$ cat src/rtl/driver_teclado_matriz_if.sv
// Keypad event handshake bundle: key code plus valid/ready between the scanner (master) and its consumer (slave).
// Latency: none, wires only.
// Backpressure: the master holds digito/tecla_valid until it sees tecla_ready.
interface driver_teclado_matriz_if #(
  parameter int CODE_W = 4
);
  logic [CODE_W-1:0] digito;
  logic              tecla_valid;
  logic              tecla_ready;

  modport master (output digito, output tecla_valid, input tecla_ready);
  modport slave  (input digito, input tecla_valid, output tecla_ready);
endinterface

$ cat src/rtl/driver_teclado_matriz.sv
// Matrix keypad scanner: one-hot column drive, 2-FF row synchroniser, press/release debounce, one-event output buffer.
// Latency: event valid the cycle after the DEB_CNT-th consecutive pressed sample (rows seen 2 cycles late).
// Backpressure: one buffered event; an event arriving while valid&&!ready is dropped and sets sticky overflow.
// Optional auto-repeat while held: define TECLADO_REPEAT_EN (REP_DELAY / REP_RATE used only then).
module driver_teclado_matriz #(
  parameter int N_FILA    = 4,
  parameter int N_COL     = 4,
  parameter int SCAN_DIV  = 1000,
  parameter int DEB_CNT   = 20000,
  parameter int REP_DELAY = 5000000,
  parameter int REP_RATE  = 1000000
) (
  input  logic                    clk,
  input  logic                    rst,
  input  logic [N_FILA-1:0]       fila,
  output logic [N_COL-1:0]        col,
  driver_teclado_matriz_if.master tec,
  output logic                    tecla_activa,
  output logic                    overflow
);
  localparam int CODE_W = (N_FILA * N_COL > 1) ? $clog2(N_FILA * N_COL) : 1;
  localparam int CI_W   = (N_COL > 1) ? $clog2(N_COL) : 1;
  localparam int RI_W   = (N_FILA > 1) ? $clog2(N_FILA) : 1;
  localparam int DIV_W  = $clog2(SCAN_DIV);
  localparam int DEB_W  = (DEB_CNT > 1) ? $clog2(DEB_CNT) : 1;

  typedef enum logic [1:0] {S_SCAN, S_CONFIRM, S_PRESSED} estado_t;

  estado_t             estado, estado_n;
  logic [N_FILA-1:0]   fs1, fs;
  logic [CI_W-1:0]     col_idx, col_idx_n, col_sig;
  logic [RI_W-1:0]     fila_idx, fila_idx_n, low_idx;
  logic [DIV_W-1:0]    div_cnt, div_cnt_n;
  logic [DEB_W-1:0]    deb_cnt, deb_cnt_n;
  logic                fs_r;
  logic                emit, emit_rep, emit_all;
  logic [CODE_W-1:0]   codigo, dig_q;
  logic                valid_q;

  // Two-stage synchroniser for the asynchronous row inputs.
  always_ff @(posedge clk) begin
    if (rst) begin
      fs1 <= '0;
      fs  <= '0;
    end else begin
      fs1 <= fila;
      fs  <= fs1;
    end
  end

  // Column drive, next column, lowest active row, tracked-row level and key code.
  always_comb begin
    col          = '0;
    col[col_idx] = 1'b1;
    col_sig      = (col_idx == CI_W'(N_COL - 1)) ? '0 : col_idx + 1'b1;
    low_idx      = '0;
    for (int i = N_FILA - 1; i >= 0; i--) begin
      if (fs[i]) low_idx = RI_W'(i);
    end
    fs_r   = fs[fila_idx];
    codigo = CODE_W'(fila_idx) * CODE_W'(N_COL) + CODE_W'(col_idx);
  end

  // State and counter registers.
  always_ff @(posedge clk) begin
    if (rst) begin
      estado   <= S_SCAN;
      col_idx  <= '0;
      fila_idx <= '0;
      div_cnt  <= '0;
      deb_cnt  <= '0;
    end else begin
      estado   <= estado_n;
      col_idx  <= col_idx_n;
      fila_idx <= fila_idx_n;
      div_cnt  <= div_cnt_n;
      deb_cnt  <= deb_cnt_n;
    end
  end

  // Scan / confirm / held sequencing; column stays frozen outside SCAN.
  always_comb begin
    estado_n   = estado;
    col_idx_n  = col_idx;
    fila_idx_n = fila_idx;
    div_cnt_n  = div_cnt;
    deb_cnt_n  = deb_cnt;
    emit       = 1'b0;
    case (estado)
      S_SCAN: begin
        if (div_cnt == DIV_W'(SCAN_DIV - 1)) begin
          div_cnt_n = '0;
          if (fs != '0) begin
            fila_idx_n = low_idx;
            deb_cnt_n  = '0;
            estado_n   = S_CONFIRM;
          end else begin
            col_idx_n = col_sig;
          end
        end else begin
          div_cnt_n = div_cnt + 1'b1;
        end
      end
      S_CONFIRM: begin
        if (fs_r) begin
          if (deb_cnt == DEB_W'(DEB_CNT - 1)) begin
            emit      = 1'b1;
            deb_cnt_n = '0;
            estado_n  = S_PRESSED;
          end else begin
            deb_cnt_n = deb_cnt + 1'b1;
          end
        end else begin
          deb_cnt_n = '0;
          col_idx_n = col_sig;
          estado_n  = S_SCAN;
        end
      end
      S_PRESSED: begin
        if (fs_r) begin
          deb_cnt_n = '0;
        end else if (deb_cnt == DEB_W'(DEB_CNT - 1)) begin
          deb_cnt_n = '0;
          col_idx_n = col_sig;
          estado_n  = S_SCAN;
        end else begin
          deb_cnt_n = deb_cnt + 1'b1;
        end
      end
      default: estado_n = S_SCAN;
    endcase
  end

`ifdef TECLADO_REPEAT_EN
  localparam int REP_MAX = (REP_DELAY > REP_RATE) ? REP_DELAY : REP_RATE;
  localparam int REP_W   = (REP_MAX > 1) ? $clog2(REP_MAX) : 1;

  logic [REP_W-1:0] hold_cnt, hold_n, rep_lim;
  logic             rep_on, rep_on_n;

  // Hold timer: first repeat after REP_DELAY held cycles, then every REP_RATE; any release sample restarts it.
  always_comb begin
    hold_n   = hold_cnt;
    rep_on_n = rep_on;
    emit_rep = 1'b0;
    rep_lim  = rep_on ? REP_W'(REP_RATE - 1) : REP_W'(REP_DELAY - 1);
    if (estado == S_PRESSED && fs_r) begin
      if (hold_cnt == rep_lim) begin
        emit_rep = 1'b1;
        hold_n   = '0;
        rep_on_n = 1'b1;
      end else begin
        hold_n = hold_cnt + 1'b1;
      end
    end else begin
      hold_n   = '0;
      rep_on_n = 1'b0;
    end
  end

  // Hold timer registers.
  always_ff @(posedge clk) begin
    if (rst) begin
      hold_cnt <= '0;
      rep_on   <= 1'b0;
    end else begin
      hold_cnt <= hold_n;
      rep_on   <= rep_on_n;
    end
  end
`else
  // Repeat disabled: never true for legal parameters, keeps REP_* referenced.
  assign emit_rep = (REP_DELAY < 0) && (REP_RATE < 0);
`endif

  assign emit_all = emit | emit_rep;

  // One-deep event buffer: a free slot or same-cycle accept takes the new code, otherwise it is dropped.
  always_ff @(posedge clk) begin
    if (rst) begin
      dig_q    <= '0;
      valid_q  <= 1'b0;
      overflow <= 1'b0;
    end else if (emit_all) begin
      if (!valid_q || tec.tecla_ready) begin
        dig_q   <= codigo;
        valid_q <= 1'b1;
      end else begin
        overflow <= 1'b1;
      end
    end else if (valid_q && tec.tecla_ready) begin
      valid_q <= 1'b0;
    end
  end

  assign tec.digito      = dig_q;
  assign tec.tecla_valid = valid_q;
  assign tecla_activa    = (estado == S_PRESSED);
endmodule

$ cat src/flat_wrapper.sv
// flat-port wrapper written by rule: the top's interface ports become plain ports
module driver_teclado_matriz_flat 
#(
  parameter int N_FILA    = 4,
  parameter int N_COL     = 4,
  parameter int SCAN_DIV  = 1000,
  parameter int DEB_CNT   = 20000,
  parameter int REP_DELAY = 5000000,
  parameter int REP_RATE  = 1000000
)
  (clk, rst, fila, col, tecla_activa, overflow, tec_digito, tec_tecla_valid, tec_tecla_ready);
  driver_teclado_matriz_if #(.CODE_W(4)) tec_i ();
  input  logic clk;
  input  logic rst;
  input  logic [N_FILA-1:0] fila;
  output logic [N_COL-1:0] col;
  output logic tecla_activa;
  output logic overflow;
  output wire logic [$bits(tec_i.digito)-1:0] tec_digito;
  output wire logic [$bits(tec_i.tecla_valid)-1:0] tec_tecla_valid;
  input wire logic [$bits(tec_i.tecla_ready)-1:0] tec_tecla_ready;
  assign tec_digito = tec_i.digito;
  assign tec_tecla_valid = tec_i.tecla_valid;
  assign tec_i.tecla_ready = tec_tecla_ready;
  driver_teclado_matriz #(.N_FILA(N_FILA), .N_COL(N_COL), .SCAN_DIV(SCAN_DIV), .DEB_CNT(DEB_CNT), .REP_DELAY(REP_DELAY), .REP_RATE(REP_RATE)) u_core (.clk(clk), .rst(rst), .fila(fila), .col(col), .tec(tec_i), .tecla_activa(tecla_activa), .overflow(overflow));
endmodule
$ cat config.mk
export PLATFORM = ihp-sg13g2
export DESIGN_NAME = driver_teclado_matriz_flat
export DESIGN_NICKNAME = d
export VERILOG_FILES = /design/src/rtl/driver_teclado_matriz_if.sv /design/src/rtl/driver_teclado_matriz.sv /design/src/flat_wrapper.sv
export SDC_FILE = /design/constraint.sdc
export NUM_CORES = 1
export LEC_CHECK = 0
export BUFFER_PORTS_ARGS = -buffer_cell sg13g2_buf_2
export CAP_MARGIN = 25
export CORE_MARGIN = 20
export CORE_UTILIZATION = 39
export CTS_CLUSTER_DIAMETER = 200
export DETAILED_ROUTE_END_ITERATION = 16
export GPL_TIMING_DRIVEN = 0
export PLACE_DENSITY = 0.53
export REMOVE_ABC_BUFFERS = 1
export SLEW_MARGIN = 10
export SYNTH_ARGS = -nofsm -noshare
export SYNTH_HDL_FRONTEND = slang
export SYNTH_SLANG_ARGS = --single-unit
$ cat constraint.sdc
create_clock -name clk -period 2.7 [get_ports clk]
set_input_delay 0.135 -clock clk [delete_from_list [all_inputs] [get_ports clk]]
set_output_delay 0.135 -clock clk [all_outputs]
set_load 0.005 [all_outputs]
==> summary.md, run 1 <==
| Metric | Value |
|---|---|
| Clock Tree Root | buf_4 |
| Filler Cells Inserted | 725 |
| Most frequent cells in the layout | 45 x dfrbpq_1, 45 x tiehi, 30 x o21ai_1, 26 x inv_1, 25 x a21oi_1 |
| Nets | 384 |
| Cell area after synthesis | 4710 um2 |
| CTS tree | done |
| Vias | 2,193 |
| # setup viols final | 0 |
| Pwr dens | 231 nW/um2 |
| Max-cap viol count | 0 |
| Post-DP HPWL | 6230 um |
| Fin. max-slew vios | 0 |
| Comb pwr share | 0.029 |
| Static Leakage | 402 nW |
| Critical Path RT | 2.79 ns |
| CTS buffer count | 9 |
| CTS Buffer Depth | 2 |
| # Post-CTS Setup Buffers | 0 |
| Arr. time, crit path | 1.71 ns |
| Taps Inserted | 0 |
| Starting DRT DRC Count | 84 |
| Crit-path max FO | 8 |
| Fmax | 0.617 GHz |
| Skew final | 0.00776 ns |
| Net Sw Power | 178 uW |
| Worst skew pair latency | 0.23 ns |
| Ant diodes | 0 |
| Final core utilization | 0.459 |
| Synth warn | 1 |
| Unique masters post-synth | 37 |
| Largest net degree at the start of global routing | 9 |
| Die Span Y | 150 um |
| Final antenna-violating net count | 0 |
| Setup CP Type | reg -> reg |
| Max-fanout violation count | 0 |
| Die area | 22,500 um2 |
| Drt first pass iters | 4 |
| CTS hold repair buffers | 0 |
| H-Tree Depth | 3 |
| Yosys reg bits | 45 |
| Post-cts resize count | 0 |
| Design Area, Final | 5310 um2 |
| Share of cells above drive strength 1 | 0.0847 |
| DRC | 0 |
| Rows | 28 |
| Seq/Total Area, Yosys | 0.468 |
| Internal | 1.05 mW |
| Register area | 2200 um2 |
| Die Wd | 150 um |
| Cell Area, Placed | 5170 um2 |
| IO Pins | 18 |
| Port Buffers | 17 |
| Syn Area/Cell | 15.6 um2 |
| Outcome | complete, no violations |
| Switch share | 0.145 |
| Grt total ovfl | 0 |
| Initial antenna violation count | 0 |
| Rel. slew slack | 0.841 |
| Number of global-route vias before repair | 2,338 |
| Clock share of power | 0.225 |
| First-pass GRT wire length | 13,700 um |
| Placement Setup Slack | 1.07 ns |
| RSZ-0062 raised after global routing | no |
| Clock period minus worst slack | 1.62 ns |
| Worst hold margin | 0.0523 ns |
| Worst vdd ir | 0.00185 V |
| GRT Overall Usage | 0.0542 |
| Clock Pin Slew Worst Setup and Hold Paths | 0.05 ns |
| Synth Flop Type | dfrbpq_1 |
| Worst Setup End Kind | register |
| Final setup margin | 1.08 ns |
| Min-delay worst type | in -> reg |
| Tcrit/Tclk final | 0.601 |
| Routability congestion estimate from global placement | 0.471 |
| Initial Utilization | 0.407 |
| Crit path launch type | register |
| Drt total wl | 8260 um |
| Seq pwr share | 0.745 |
| Multi-input logic area | 2230 um2 |
| Total core area | 11,600 um2 |
| Via density | 5.80 |
| WL/cell | 21.9 um |
| Slew of the pin with the lowest slew margin | 0.400 ns |
| CTS Sinks | 45 |
| Fin. Hold Viols | 0 |
| TNS Setup | 0 ns |
| Cells after synthesis | 302 |
| Synth-to-Final Area Change | 12.7% |
metal layers:
layer | up-vias | track usage | routed length, um
Metal1 | 1208 | - | -
Metal2 | 949 | 0.129 | 4060
Metal3 | 36 | 0.0919 | 4020
Metal4 | 0 | 0 | 182
Metal5 | - | 0 | 0
layout make-up:
| type | instances | area share |
|---|---|---|
| Clock buffer | 9 | 0.0246 |
| Tie cell | 45 | 0.0615 |
| Multi-Input combinational cell | 219 | 0.420 |
| Clock inverter | 3 | 0.00307 |
| Inverter | 23 | 0.0236 |
| Timing Repair Buffer | 34 | 0.0523 |
| Sequential cell | 45 | 0.415 |
worst max-delay path, stage by stage, from the launching register on:
cell      delay [ns]
dfrbpq_1        0.23
and4_1          0.19
and4_1          0.28
a21oi_2         0.10
buf_1           0.17
buf_1           0.18
or3_1           0.18
a221oi_1        0.14
logic make-up (layout without fill, tap and decap cells):
kind of cell / after synthesis / in the layout / share of synthesized area
DFF: 45 / 45 / 0.468
muxes: 8 / 8 / 0.0354
xor gates and xnor gates: 4 / 4 / 0.0123
AOI/OAI and AO/OA: 69 / 69 / 0.145
buffers and inverters: 37 / 69 / 0.0574
other: 1 / 45 / 0.00154
and+or+nand+nor: 138 / 138 / 0.280
metrics by stage:
step                      power [mW]  std cells
final                           1.23        378
after CTS                       1.24        378
after global placement         0.960        349
after detailed placement       0.963        366
after floorplan                0.949        332
after global routing            1.27        378
worst paths after layout:
| check | endpoint | cells past startpoint | startpoint | slack (ns) |
|---|---|---|---|---|
| max | u_core.deb_cnt[11] | 7 | u_core.div_cnt[6] | 1.08 |
| min | u_core.fs1[2] | 2 | fila[2] | 0.05 |
| max reg2reg | u_core.deb_cnt[11] | 7 | u_core.div_cnt[6] | 1.08 |
| min reg2reg | u_core.fs[1] | 1 | u_core.fs1[1] | 0.26 |
synthesized netlist by cell type, types with 3 or more instances:
library cell   n  area, um2
dfrbpq_1      45       2200
o21ai_1       30        272
a21oi_1       25        227
nor2_1        24        174
inv_1         23        125
nand2_1       17        123
nor2b_1       16        145
nand3_1       14        127
nand4_1       14        152
buf_1          9       65.3
nand2b_1       9       81.6
nor3_1         8       72.6
a221oi_1       7        102
and2_1         7       63.5
mux2_1         6        109
or3_1          5       63.5
or4_1          5       72.6
and3_1         4       50.8
and4_1         4       58.1
a21o_1         3       38.1
a22oi_1        3       32.5
nor4_1         3       32.7
or2_1          3       27.2
xor2_1         3       43.5
state kept, by name, indices dropped and copies added (netlist names):
signal                  cells
u_core.fs                   4
u_core.tec.tecla_valid      1
u_core.estado               2
u_core.div_cnt             10
u_core.tec.digito           4
u_core.deb_cnt             15
u_core.col_idx              2
u_core.fs1                  4
u_core.overflow             1
u_core.fila_idx             2
power by group through the flow:
stage	clock network, mW	registers, mW	logic, mW
6_report	0.277	0.915	0.0359
5_1_grt	0.317	0.914	0.0416
4_1_cts	0.292	0.914	0.0358
3_5_place_dp	0	0.927	0.0356
3_3_place_gp	0	0.927	0.0333
2_1_floorplan	0	0.926	0.0226
No activity file was read; power rests on OpenSTA's default activity.
==> inputs of run 2 (changes only) <==
ABC_AREA = 1   (was unset)
PLACE_DENSITY = 0.54   (was 0.53)
clock period = 1.6 ns   (was 2.7 ns; I/O delays follow)
==> run 2 against run 1 <==
Compared with the run above:
- sequential share of layout area is 3.4 points higher
- critical path depth increased by 3
- design area decreased by 7.7%
- via count shrank 15%
- fmax rose by 17%
==> summary.md, run 2 <==
| Metric | Value |
|---|---|
| Outcome | complete, no violations |
| Vias | 1,859 (-15%) |
| Synth area leader | dfrbpq_1 |
| Synth-to-Final Area Change | 17.3% |
| Die Span Y | 144 um (-4.3%) |
| Min-delay worst type | in -> reg |
| Synth warn | 1 (unchanged) |
| IO Pins | 18 (unchanged) |
| Clock Tree Root | buf_4 |
| Slowest-stage cell, CP | dfrbpq_1 |
| Largest net degree at the start of global routing | 9 (unchanged) |
| Cell Area, Placed | 4680 um2 (-9.4%) |
| Top Registers | u_core.deb_cnt (15), u_core.div_cnt (10) |
| Rel. slew slack | 0.906 (+0.0650) |
| Grt total ovfl | 0 (unchanged) |
| Max-fanout violation count | 0 (unchanged) |
| Crit-path max FO | 6 (-2) |
| Skew final | 0.00501 ns (-0.00276 ns) |
| Ant diodes | 0 (unchanged) |
| GRT Overall Usage | 0.0489 (-0.00533) |
| Rows | 26 (-7.1%) |
| Reg2reg setup slack | 0.21 ns (-0.87 ns) |
| Worst hold margin | 0.0927 ns (+0.0404 ns) |
| Final setup margin | 0.208 ns (-0.870 ns) |
| WL Metal4 | 41 um (-77%) |
| Static Leakage | 336 nW (-16%) |
| Die area | 20,600 um2 (-8.3%) |
| Drt first pass iters | 4 (unchanged) |
| Seq/Total Area, Yosys | 0.527 (+0.0594) |
| Drt total wl | 6610 um (-20%) |
| Crit path depth | 10 (+3) |
| CTS buffer count | 9 (unchanged) |
| Via density | 5.04 (-13%) |
| Nets | 375 (-2.3%) |
| Post-DP HPWL | 5090 um (-18%) |
| Final cell count without fillers | 369 (-2.4%) |
| Most frequent cells in the layout | 54 x nor2_1, 47 x nand2_1, 45 x dfrbpq_1, 45 x tiehi, 31 x inv_1 |
| # setup viols final | 0 (unchanged) |
| Crit-path leading delay family | simple AND/OR/NAND/NOR gates |
| Clock Pin Slew Worst Setup and Hold Paths | 0.05 ns (about the same) |
| Top reg by flops | u_core.deb_cnt |
| Filler Cells Inserted | 633 (-13%) |
| Design Area, Final | 4910 um2 (-7.7%) |
| Worst vdd ir | 0.00273 V (+48%) |
| Crit path capture | u_core.deb_cnt[5] |
| Total core area | 10,100 um2 (-12%) |
| Main area contributors after synthesis | dfrbpq_1 53%, nor2_1 9.5%, nand2_1 8.3% |
| CTS Buffer Depth | 2 (unchanged) |
| Largest stage delay, worst path | 0.21 ns (-0.07 ns) |
| Max-cap viol count | 0 (unchanged) |
| Placement Setup Slack | 0.0940 ns (-0.980 ns) |
| Most frequent cells after synthesis | 55 x nor2_1, 48 x nand2_1, 45 x dfrbpq_1, 28 x inv_1, 21 x nor3_1 |
| Fin. Hold Viols | 0 (unchanged) |
| Routed wl Metal3 | 3220 um (-20%) |
| WL/cell | 17.9 um (-18%) |
| Commonest non-fill, non-tap cell in the layout | nor2_1 |
| Critical hold path startpoint | tec_tecla_ready |
| Fin. max-slew vios | 0 (unchanged) |
| Worst skew pair latency | 0.23 ns (about the same) |
| Max FFs per register | 15 (unchanged) |
| Reg-to-reg startpoint | u_core.div_cnt[0] |
| Pwr dens | 419 nW/um2 (+81%) |
| Synth Flop Type | dfrbpq_1 |
| Reg2reg path depth | 10 (+3) |
| Number of global-route vias before repair | 1,955 (-16%) |
| Starting DRT DRC Count | 89 (+6.0%) |
| Yosys reg bits | 45 (unchanged) |
| Critical path startpoint | u_core.div_cnt[0] |
| DRC | 0 (unchanged) |
| Cells after synthesis | 287 (-5.0%) |
| Final core utilization | 0.484 (+0.0251) |
| Port Buffers | 17 (unchanged) |
| Reg2reg end | u_core.deb_cnt[5] |
| Total power | 2.05 mW (+67%) |
| CTS Sinks | 45 (unchanged) |
| Clock period minus worst slack | 1.39 ns (-0.230 ns) |
| Cell area after synthesis | 4180 um2 (-11%) |
| Fmax | 0.719 GHz (+17%) |
| Setup CP Type | reg -> reg |
| Arr. time, crit path | 1.51 ns (-0.20 ns) |
| Metal2 Wirelength | 3340 um (-18%) |
| Dpl cells | 352 (-3.8%) |
| First-pass GRT wire length | 11,100 um (-19%) |
| H-Tree Depth | 3 (unchanged) |
| Yosys top cell area share | 0.527 (+0.0594) |
| Slew of the pin with the lowest slew margin | 0.237 ns (-0.163 ns) |
| Critical Path RT | 1.72 ns (-1.07 ns) |
| CTS tree | done |
| Unique masters post-synth | 29 (-22%) |
| Initial antenna violation count | 0 (unchanged) |
| Die Wd | 144 um (-4.3%) |
| Most frequent cell after synthesis | nor2_1 |
| Final antenna-violating net count | 0 (unchanged) |
| Routability congestion estimate from global placement | 0.473 (+0.36%) |
| Share of cells above drive strength 1 | 0.106 (+0.0210) |
| Taps Inserted | 0 (unchanged) |
| TNS Setup | 0 ns (unchanged) |
| Crit path launch type | register |
| Tcrit/Tclk final | 0.870 (+0.269) |
| Syn Area/Cell | 14.6 um2 (-6.6%) |
| Worst Setup End Kind | register |
| Crit-path cells | nand3_1, nor2_2, nand2_2, nand2_2, nand3_1, buf_1, inv_2, nand2_1, nand2_1, nor2_1 |
| CP bufs+invs | 2 (unchanged) |
| Initial Utilization | 0.412 (+0.00539) |
## run 2: kinds of logic after synthesis
logic type      after synthesis  synth area share
compound gates               29            0.0672
other cells                   1           0.00174
buf+inv                      33            0.0469
simple gates                176             0.347
xor+xnor                      3            0.0104
flops                        45             0.527
## run 2: worst min path at each step
stage | to | depth (start not counted)
after floorplan | u_core.col_idx[1] | 1
after global placement | u_core.fs1[1] | 2
after detailed placement | u_core.fs1[0] | 2
after CTS | u_core.tec.tecla_valid | 4
after global routing | u_core.overflow | 4
final | u_core.tec.tecla_valid | 4
## run 2: what timing repair did
item	4_1_cts	5_1_grt
setup endpoints to repair	0	9
hold endpoints to repair	4	0
setup buffers	0	1
hold buffers	4	0
gates resized for setup	0	2
## run 2: layout make-up
cell class | instances | area [um2] | area share
flip-flops and latches | 45 | 2200 | 0.449
tie cells | 45 | 327 | 0.0666
inverters | 29 | 160 | 0.0325
multi-input cells | 208 | 1780 | 0.363
clock inverters | 3 | 16.3 | 0.00333
repair buffers | 30 | 287 | 0.0584
clock buffers | 9 | 131 | 0.0266
## run 2: layer usage
| layer | part of all wire | GRT usage | vias up |
|---|---|---|---|
| Metal4 | 0.0062 | 0 | 0 |
| Metal5 | 0 | 0 | - |
| Metal1 | - | - | 1082 |
| Metal2 | 0.51 | 0.117 | 764 |
| Metal3 | 0.49 | 0.0820 | 13 |
## run 2: worst min-delay path, cell delays in order
cell and delay, ns:
buf_2 0.05, nor2b_1 0.06, nor2_1 0.07, nor2_1 0.03
## run 2: where the power goes
| group | switching, mW | total (mW) | internal [mW] |
|---|---|---|---|
| registers | 0.00416 | 1.54 | 1.53 |
| clock network | 0.246 | 0.458 | 0.212 |
| logic | 0.0353 | 0.0592 | 0.0239 |
| total | 0.285 | 2.05 | 1.77 |
